$ cat src/rtl/fp_result_scoreboard.sv
// Result scoreboard: buffers a DUT and a reference result stream in two FIFOs and compares them in pairs.
// Optional macro SB_ULP_TOL_EN also passes non-overflow pairs of equal sign whose magnitudes differ by <= ULP_TOL.
module fp_result_scoreboard #(
  parameter int WIDTH   = 32,
  parameter int DEPTH   = 4,
  parameter int CNT_W   = 16,
  parameter int ULP_TOL = 1
) (
  input  logic             clk,
  input  logic             reset,
  input  logic             dut_valid,
  input  logic [WIDTH-1:0] dut_result,
  input  logic             dut_ovf,
  output logic             dut_ready,
  input  logic             ref_valid,
  input  logic [WIDTH-1:0] ref_result,
  input  logic             ref_ovf,
  output logic             ref_ready,
  input  logic             clear,
  output logic             cmp_valid,
  output logic             cmp_pass,
  output logic [CNT_W-1:0] pass_cnt,
  output logic [CNT_W-1:0] fail_cnt,
  output logic             fail_seen,
  output logic [WIDTH-1:0] first_fail_dut,
  output logic [WIDTH-1:0] first_fail_ref
);

  localparam int AW = $clog2(DEPTH);

  // Each entry holds {ovf, result}.
  logic [WIDTH:0] dut_mem [DEPTH];
  logic [WIDTH:0] ref_mem [DEPTH];
  logic [AW:0]    dut_wp, dut_rp, ref_wp, ref_rp;

  logic dut_full, dut_empty, ref_full, ref_empty;
  logic dut_push, ref_push, pop;
  logic [WIDTH:0] dut_head, ref_head;
  logic pair_pass;

  // The extra pointer bit differs only when the writer has lapped the reader.
  assign dut_full  = (dut_wp[AW] != dut_rp[AW]) && (dut_wp[AW-1:0] == dut_rp[AW-1:0]);
  assign ref_full  = (ref_wp[AW] != ref_rp[AW]) && (ref_wp[AW-1:0] == ref_rp[AW-1:0]);
  assign dut_empty = (dut_wp == dut_rp);
  assign ref_empty = (ref_wp == ref_rp);

  assign dut_ready = !dut_full;
  assign ref_ready = !ref_full;
  assign dut_push  = dut_valid && !dut_full;
  assign ref_push  = ref_valid && !ref_full;
  assign pop       = !dut_empty && !ref_empty;

  assign dut_head = dut_mem[dut_rp[AW-1:0]];
  assign ref_head = ref_mem[ref_rp[AW-1:0]];

`ifdef SB_ULP_TOL_EN
  localparam logic [WIDTH-2:0] TOL = (WIDTH-1)'(ULP_TOL);
  logic [WIDTH-2:0] dut_mag, ref_mag, mag_diff;

  assign dut_mag  = dut_head[WIDTH-2:0];
  assign ref_mag  = ref_head[WIDTH-2:0];
  assign mag_diff = (dut_mag >= ref_mag) ? (dut_mag - ref_mag) : (ref_mag - dut_mag);

  always_comb begin
    pair_pass = (dut_head[WIDTH-1:0] == ref_head[WIDTH-1:0]) || (dut_head[WIDTH] && ref_head[WIDTH]);
    if (!dut_head[WIDTH] && !ref_head[WIDTH] &&
        (dut_head[WIDTH-1] == ref_head[WIDTH-1]) && (mag_diff <= TOL))
      pair_pass = 1'b1;
  end
`else
  localparam int unused_ulp_tol = ULP_TOL;

  always_comb begin
    pair_pass = (dut_head[WIDTH-1:0] == ref_head[WIDTH-1:0]) || (dut_head[WIDTH] && ref_head[WIDTH]);
  end
`endif

  // NOTE: FIFO storage is left unreset; the pointers alone define what is valid, so the array maps to plain RAM.
  always_ff @(posedge clk) begin
    if (dut_push) dut_mem[dut_wp[AW-1:0]] <= {dut_ovf, dut_result};
    if (ref_push) ref_mem[ref_wp[AW-1:0]] <= {ref_ovf, ref_result};
  end

  // NOTE: all state updates use non-blocking assignments so every register sees pre-edge values.
  always_ff @(posedge clk) begin
    if (!reset) begin
      dut_wp         <= '0;
      dut_rp         <= '0;
      ref_wp         <= '0;
      ref_rp         <= '0;
      cmp_valid      <= 1'b0;
      cmp_pass       <= 1'b0;
      pass_cnt       <= '0;
      fail_cnt       <= '0;
      fail_seen      <= 1'b0;
      first_fail_dut <= '0;
      first_fail_ref <= '0;
    end else begin
      if (dut_push) dut_wp <= dut_wp + (AW+1)'(1);
      if (ref_push) ref_wp <= ref_wp + (AW+1)'(1);
      if (pop) begin
        dut_rp <= dut_rp + (AW+1)'(1);
        ref_rp <= ref_rp + (AW+1)'(1);
      end

      cmp_valid <= pop;
      cmp_pass  <= pop && pair_pass;

      // Clear wins over a same-cycle compare; the verdict strobe still goes out.
      if (clear) begin
        pass_cnt       <= '0;
        fail_cnt       <= '0;
        fail_seen      <= 1'b0;
        first_fail_dut <= '0;
        first_fail_ref <= '0;
      end else if (pop) begin
        if (pair_pass) begin
          if (pass_cnt != '1) pass_cnt <= pass_cnt + CNT_W'(1);
        end else begin
          if (fail_cnt != '1) fail_cnt <= fail_cnt + CNT_W'(1);
          if (!fail_seen) begin
            fail_seen      <= 1'b1;
            first_fail_dut <= dut_head[WIDTH-1:0];
            first_fail_ref <= ref_head[WIDTH-1:0];
          end
        end
      end
    end
  end

endmodule

$ cat config.mk
export PLATFORM = ihp-sg13g2
export DESIGN_NAME = fp_result_scoreboard
export DESIGN_NICKNAME = d
export VERILOG_FILES = /design/src/rtl/fp_result_scoreboard.sv
export SDC_FILE = /design/constraint.sdc
export NUM_CORES = 1
export LEC_CHECK = 0
export BUFFER_PORTS_ARGS = -buffer_cell sg13g2_buf_2
export CAP_MARGIN = 5
export CORE_ASPECT_RATIO = 0.9
export CORE_MARGIN = 20
export CORE_UTILIZATION = 53
export CTS_CLUSTER_SIZE = 7
export DETAILED_ROUTE_END_ITERATION = 8
export PLACE_DENSITY = 0.84
export SLEW_MARGIN = 20
export SYNTH_ARGS = -nofsm -noshare
export SYNTH_HDL_FRONTEND = slang
export SYNTH_SLANG_ARGS = --single-unit
$ cat constraint.sdc
create_clock -name clk -period 1.8 [get_ports clk]
set_input_delay 0.18 -clock clk [delete_from_list [all_inputs] [get_ports clk]]
set_output_delay 0.18 -clock clk [all_outputs]
set_load 0.02 [all_outputs]
Word-level counts from Yosys, hierarchy flattened
Memory sizes are Yosys's and may differ from the RTL's. A register that Yosys moved wholly into a read port is not among the register bits.
Cells that the tools add are included.

word-level totals
  flip-flop bits (word level) = 111
  latch bits = 0
  bits in writable memories = 264
  ROM bits = 0
  output and inout port bits = 101
  word-level logic and storage cells = 56
  memories kept = 2

cells by class
  $add $sub $neg = 6
  $mul = 0
  divide/modulo/power cells = 0
  $lt $le $gt $ge = 0
  eq/ne operators = 9
  shifts and indexed selects = 0
  multiplexer cells = 8
  bitwise logic cells = 3
  reduce and logical (&&, ||, !) cells = 17

memories
  memory   depth  width  rd ports  clocked after Yosys merged registers in  wr ports  line  text
  dut_mem  4      33     1         1                                        1         32    logic [WIDTH:0] dut_mem [DEPTH];
  ref_mem  4      33     1         1                                        1         33    logic [WIDTH:0] ref_mem [DEPTH];

operators with widths
  cell                     number
  $add A16 B1 Y16 const B  2
  $eq A32 B32 Y1           1
  $ne A16 B16 Y1 const B   2
  $add A3 B1 Y3 const B    4
  $reduce_and A3 Y1        3
  $mux W2                  4
  $logic_and A1 B1 Y1      7
  $eq A3 B3 Y1             2
  $eq A2 B2 Y1             2
  $logic_not A1 Y1         4
  $mux W1                  4
  $not A1 Y1               3
  $ne A1 B1 Y1             2
  $reduce_and A2 Y1        1
  $reduce_or A2 Y1         1
  $logic_or A1 B1 Y1       1

Longest topological paths before layout
Gate-level depths: netlist of run 1.

  word-level depth = 6
  mapped depth = 11
  gate-level depth less buffers = 7

Least setup slack after synthesis of run 1
OpenSTA, ideal clock, no wires.

  kind = register to register
  start point = register (tool-made name)
  end point = register first_fail_dut[0]
  arrival = 1.600 ns
  required time = 1.683 ns
  path slack = 0.083 ns
  stages on the path, launching flop included = 12
  path buffers = 4
  cells stage by stage = dfrbpq_1 > buf_16 > buf_16 > mux4_1 > xnor2_1 > nand4_1 > nor4_2 > a21o_2 > buf_16 > buf_16 > mux2_1 > and2_1

RTL lines
  element               line  text
  to (signal assigned)  123   first_fail_dut <= dut_head[WIDTH-1:0];
  to (decl)             25    output logic [WIDTH-1:0] first_fail_dut,

==> impl_metrics.env, run 1 <==
export IMPL_dominantRegCellSynth="dfrbpq_1"
export IMPL_finalCritPeriodShare_pct=112
export IMPL_grt_antenna_before_repair=0
export IMPL_cts_max_path_buffers=3
export IMPL_setup_viol=98
export IMPL_route_vias_total=11200
export IMPL_worst_slew_pin_slew_ps=296
export IMPL_clk_pin_slew_worst_paths_ps=30
export IMPL_grt_start_max_net_pins=9
export IMPL_layout_cell_area_non_filler_um2=40600
export IMPL_synth_distinct_cells=32
export IMPL_cts_root_buffer_cell="buf_8"
export IMPL_p_per_area_nw_per_um2=732
export IMPL_numClockSinks=379
export IMPL_timing_final_max_slew_violations=0
export IMPL_yosysWarningCount=1
export IMPL_final_hold_violations=0
export IMPL_track_usage_pct=9.90
export IMPL_setup_worst_path_start_class="flop"
export IMPL_grt_busiest_layer="Metal2"
export IMPL_synth_seq_area_share_pct=58.2
export IMPL_grt_first_pass_wirelength_um=92700
export IMPL_fanout_violations=0
export IMPL_synthesis_instances=1198
export IMPL_fp_dieH_um=273
export IMPL_syn2layout_area_growth_pct=27.4
export IMPL_max_vdd_ir_drop_v=0.00974
export IMPL_nets=2037
export IMPL_unrepaired_setup_endpoints_after_global_routing="yes"
export IMPL_rows=60
export IMPL_ys_seq_elements=379
export IMPL_place_hpwl_um=48600
export IMPL_power_leakage_nw=1480
export IMPL_dp_cells=1862
export IMPL_ff_latch_area_um2=18600
export IMPL_core_region_area_um2=58600
export IMPL_dr_pass1_iters=4
export IMPL_initial_utilization_pct=54.5
export IMPL_post_layout_utilization_of_the_core_pct=69.4
export IMPL_cts_made_buffers=64
export IMPL_drcViolationCount=0
export IMPL_drtAntennaViolNets=0
export IMPL_path_class="flop to flop"
export IMPL_dieArea_um2=81400
export IMPL_max_transition_margin_pct=88.2
export IMPL_gr_usage_metal3_pct=15.2
export IMPL_power_mw=29.7
export IMPL_final_instance_count_excl_fill=1967
export IMPL_timing_critical_path_fanout_max=8
export IMPL_layout_filler_cells=2350
export IMPL_floorplan_tapcells=0
export IMPL_outcome="finished, violations left"
export IMPL_insertion_delay_ps=330
export IMPL_synth_area_per_cell_um2=26.6
export IMPL_sequence_of_cells_on_the_critical_path="buf_16 > buf_16 > mux4_1 > xnor2_1 > nand4_1 > nor4_2 > buf_2 > a21oi_2 > buf_8 > or3_1 > a21oi_2"
export IMPL_timing_clock_skew_ps=8.33
export IMPL_number_of_global_route_vias_before_repair=12100
export IMPL_synth_cell_area_um2=31900
export IMPL_grt_overflow=0
export IMPL_port_buffers=171
export IMPL_final_critical_path_setup_slack_ps=-217
export IMPL_num_antenna_cells=0
export IMPL_gp_routability_congestion=0.535
export IMPL_drt_initial_drc_count=534
export IMPL_grtUsagemetal2_pct=25.3
export IMPL_postPlaceCellArea_um2=37000
export IMPL_totalWireLength_um=62900
export IMPL_post_drt_via_cell_ratio=5.72
export IMPL_max_cap_violations=0
export IMPL_crit_path_max_incr_delay_ps=280
export IMPL_critical_path_slowest_cell="mux4_1"
export IMPL_multiInputGateArea_um2=11900
export IMPL_worst_ep_arrival_time_ps=2220
export IMPL_final_min_clock_period_ps=2020
export IMPL_grt_use_metal4_pct=0.256
export IMPL_violations="negative setup slack"
export IMPL_cts_hold_repair_buffers=0
export IMPL_worst_hold_path_type="input port to flop"
export IMPL_wl_per_cell_um=32.0
export IMPL_end_kind="flop"
export IMPL_chipWidth_um=299
export IMPL_cts_tree="built"
export IMPL_fmaxAchievable_ghz=0.496
export IMPL_final_layout_size_suffix_gt1_share_pct=17.8
export IMPL_design_portCount=172
export IMPL_htree_num_levels=3
export IMPL_worst_ep_required_time_ps=2010
worst paths after layout:
kind                                      from        endpoint  slack [ps]  cells past startpoint
worst max register to register            flop     pass_cnt[1]        -220                     11
worst min register to register  ref_mem[1][20]  ref_mem[1][20]         310                      1
worst min-delay path            ref_result[20]  ref_mem[3][20]          60                      2
worst max-delay path                      flop     pass_cnt[1]        -220                     11
cell families (layout without fill, tap and decap cells):
family	Yosys count	after routing	share of synthesized area, %
flip-flops	379	379	58.2
AO/OA/AOI/OAI	68	68	2.22
XOR/XNOR	49	49	2.23
other	1	379	0.0228
buffers and inverters	110	501	4.80
multiplexers	394	394	26.6
AND/OR/NAND/NOR	197	197	5.95
placed cells by master (no fill, tap or decap), types with 6 or more instances in the layout:
master and instances:
nand4_1 20, nor2_1 19, inv_1 22, mux2_1 324
buf_16 69, buf_4 7, nand2_1 12, nand3_1 25
buf_1 158, tiehi 379, and2_1 78, and3_1 6
a21oi_1 16, dfrbpq_1 377, o21ai_1 11, a21o_1 18
buf_8 48, mux4_1 66, xnor2_1 38, xor2_1 11
a21oi_2 18, or3_1 12, buf_2 197
what timing repair did:
item,in CTS,in global routing
pin swaps,44,25
cloned,0,0
gates resized for setup,44,25
endpoints found under the setup margin,98,98
setup buffers,28,12
power by group:
| part | internal, mW | switching (mW) |
|---|---|---|
| combinational | 4.29 | 2.80 |
| sequential | 14.4 | 0.837 |
| clock | 4.93 | 2.49 |
| total | 23.6 | 6.13 |
metrics by stage:
step	setup TNS (ps)	setup WS [ps]	hold slack (ps)
floorplan	0	82.7	299
global placement	-23670	-292	305
detailed placement	-23210	-302	308
CTS	-18730	-227	21.8
global route	-27940	-328	16.1
finish	-17440	-217	59.6
synth_stat cells (9+ instances only):
library cell / n / area (um^2)
xnor2_1: 38 / 552
nand3_1: 25 / 227
and2_1: 78 / 708
buf_1: 40 / 290
nand4_1: 20 / 218
inv_1: 21 / 114
buf_4: 9 / 131
dfrbpq_1: 379 / 18600
mux2_1: 324 / 5880
buf_16: 15 / 680
buf_2: 19 / 172
nand2_1: 12 / 87.1
nor2_1: 20 / 145
a21o_1: 19 / 241
or3_1: 12 / 152
o21ai_1: 11 / 99.8
xor2_1: 11 / 160
a21oi_1: 34 / 308
mux4_1: 66 / 2510
area by class of cell:
type	count	area share [%]
flip-flops and latches	379	45.7
clock buffers	66	6.88
multi-input cells	708	29.3
tie cells	379	6.77
repair buffers	413	11.1
inverters	21	0.281
clock inverters	1	0.0134
state kept, by name (all words and copies together) (netlist names), 3 cells and up, named ones only:
| register | flops |
|---|---|
| first_fail_dut | 32 |
| ref_mem | 132 |
| first_fail_ref | 32 |
| dut_rp | 3 |
| ref_rp | 3 |
| dut_mem | 132 |
| fail_cnt | 16 |
| dut_wp | 3 |
| pass_cnt | 16 |
| ref_wp | 3 |
layer usage:
metal / part of all wire (%) / vias to the layer above / routed length [um]
Metal3: 42 / 200 / 26700
Metal2: 55 / 5184 / 34800
Metal1: - / 5856 / -
Metal5: 0.025 / - / 16
Metal4: 2.1 / 3 / 1330
worst max-delay path: cells and delay by family, from the launching register on:
kind / cells / cell delay (ps)
mux: 1 / 280
flops: 1 / 200
xor+xnor: 1 / 130
simple gates: 3 / 590
compound gates: 2 / 230
buf+inv: 4 / 450
(Power assumes the default switching activity.)
==> run 2: changes to the inputs <==
--- a/config.mk
+++ b/config.mk
@@ -5,6 +5,7 @@
 export SDC_FILE = /design/constraint.sdc
 export NUM_CORES = 1
 export LEC_CHECK = 0
+export ABC_CLOCK_PERIOD_IN_PS = 1800
 export BUFFER_PORTS_ARGS = -buffer_cell sg13g2_buf_2
 export CAP_MARGIN = 5
 export CORE_ASPECT_RATIO = 0.9
@@ -13,6 +14,7 @@
 export CTS_CLUSTER_SIZE = 7
 export DETAILED_ROUTE_END_ITERATION = 8
 export PLACE_DENSITY = 0.84
+export RECOVER_POWER = 25
 export SLEW_MARGIN = 20
 export SYNTH_ARGS = -nofsm -noshare
 export SYNTH_HDL_FRONTEND = slang
==> impl_metrics.env, run 2 (synthesized netlist as in run 1, its figures left out) <==
export IMPL_final_min_clock_period_ps=2030
export IMPL_max_transition_margin_pct=88.3
export IMPL_layout_filler_cells=2399
export IMPL_num_antenna_cells=0
export IMPL_clk_pin_slew_worst_paths_ps=30
export IMPL_final_hold_violations=0
export IMPL_grt_first_pass_wirelength_um=92700
export IMPL_timing_critical_path_fanout_max=7
export IMPL_path_class="flop to flop"
export IMPL_setup_worst_path_start_class="flop"
export IMPL_chipWidth_um=299
export IMPL_multiInputGateArea_um2=11900
export IMPL_place_hpwl_um=48600
export IMPL_numClockSinks=379
export IMPL_layout_commonest_cell="tiehi"
export IMPL_fanout_violations=0
export IMPL_worst_hold_path_type="input port to flop"
export IMPL_htree_num_levels=3
export IMPL_totalWireLength_um=62800
export IMPL_postPlaceCellArea_um2=37000
export IMPL_p_per_area_nw_per_um2=735
export IMPL_finalCritPeriodShare_pct=113
export IMPL_grt_overflow=0
export IMPL_worst_ep_arrival_time_ps=2240
export IMPL_drtAntennaViolNets=0
export IMPL_insertion_delay_ps=330
export IMPL_route_vias_total=11200
export IMPL_cts_tree="built"
export IMPL_critical_path_slowest_cell="mux4_1"
export IMPL_violations="negative setup slack"
export IMPL_post_drt_via_cell_ratio=5.70
export IMPL_final_layout_size_suffix_gt1_share_pct=13.0
export IMPL_worst_ep_required_time_ps=2000
export IMPL_fin_setup_tns_ps=-17790
export IMPL_cts_root_buffer_cell="buf_8"
export IMPL_nets=2037
export IMPL_drt_initial_drc_count=522
export IMPL_setup_viol=98
export IMPL_floorplan_tapcells=0
export IMPL_drcViolationCount=0
export IMPL_dieArea_um2=81400
export IMPL_syn2layout_area_growth_pct=26.9
export IMPL_worst_slew_pin_slew_ps=292
export IMPL_design_portCount=172
export IMPL_wl_per_cell_um=31.9
export IMPL_unrepaired_setup_endpoints_after_global_routing="yes"
export IMPL_sequence_of_cells_on_the_critical_path="buf_8 > buf_8 > mux4_1 > xnor2_1 > nand4_1 > nor4_2 > buf_2 > a21oi_2 > buf_8 > or3_1 > a21oi_2"
export IMPL_max_vdd_ir_drop_v=0.00974
export IMPL_cts_made_buffers=64
export IMPL_grt_start_max_net_pins=9
export IMPL_core_region_area_um2=58600
export IMPL_final_critical_path_setup_slack_ps=-231
export IMPL_dr_pass1_iters=5
export IMPL_port_buffers=171
export IMPL_timing_final_max_slew_violations=0
export IMPL_power_mw=29.7
export IMPL_grt_antenna_before_repair=0
export IMPL_timing_clock_skew_ps=9.12
export IMPL_ff_latch_area_um2=18600
export IMPL_most_frequent_cell_on_critical_path="buf_8"
export IMPL_fmaxAchievable_ghz=0.492
export IMPL_gp_routability_congestion=0.535
export IMPL_crit_path_max_incr_delay_ps=270
export IMPL_track_usage_pct=9.90
export IMPL_final_instance_count_excl_fill=1967
export IMPL_max_cap_violations=0
export IMPL_end_kind="flop"
export IMPL_dp_cells=1862
export IMPL_rows=60
export IMPL_post_layout_utilization_of_the_core_pct=69.1
export IMPL_fp_dieH_um=273
export IMPL_cts_max_path_buffers=3
export IMPL_layout_cell_area_non_filler_um2=40500
export IMPL_initial_utilization_pct=54.5
export IMPL_outcome="finished, violations left"
export IMPL_power_leakage_nw=1480
export IMPL_number_of_global_route_vias_before_repair=12100
export IMPL_final_cell_mix="tiehi (379), dfrbpq_1 (377), mux2_1 (324), buf_1 (253), buf_2 (102)"
-- run 2: cell types whose count changed in the layout (fill, tap and decap cells not counted) --
cell	before	now
buf_1	158	253
buf_2	197	102
-- run 2: cell type report --
class | instances | area share, %
Clock inverter | 1 | 0.0135
Sequential cell | 379 | 45.9
Multi-Input combinational cell | 708 | 29.4
Inverter | 21 | 0.282
Timing Repair Buffer | 413 | 10.7
Clock buffer | 66 | 6.91
Tie cell | 379 | 6.80
-- run 2: metrics by stage --
stage	setup WS [ps]	hold WS [ps]
2_1_floorplan	82.7	299
5_1_grt	-328	16.1
3_3_place_gp	-292	305
6_report	-231	60.8
4_1_cts	-227	21.8
3_5_place_dp	-302	308
-- run 2: what timing repair did --
| item | 4_1_cts | 5_1_grt |
|---|---|---|
| gates resized for setup | 44 | 25 |
| setup buffers | 28 | 12 |
| endpoints found under the setup margin | 98 | 98 |
| pin swaps | 44 | 25 |
| hold buffers | 0 | 0 |
-- run 2: worst max-delay path: cells and delay by family (launching register included) --
family	cells	cell delay [ps]
and+or+nand+nor	3	500
buffers and inverters	4	480
muxes	1	270
AOI/OAI and AO/OA	2	240
xor gates and xnor gates	1	220
DFF	1	190
-- run 2: worst paths after layout --
check                                    start        endpoint  slack (ps)  cells past startpoint
worst max-delay path                      flop     pass_cnt[1]        -230                     11
worst min-delay path            ref_result[20]  ref_mem[3][20]          60                      2
worst max register to register            flop     pass_cnt[1]        -230                     11
worst min register to register  ref_mem[1][20]  ref_mem[1][20]         310                      1
-- run 2: report_power, final --
group	internal, mW	switching, mW
clock network	4.93	2.50
logic	4.27	2.81
registers	14.4	0.836
total	23.6	6.14
-- run 2: metal layers --
layer	routed length, um	track usage, %	vias up
Metal5	0	0	-
Metal3	26700	15.2	166
Metal1	-	-	5864
Metal2	34900	25.3	5182
Metal4	1180	0.256	0
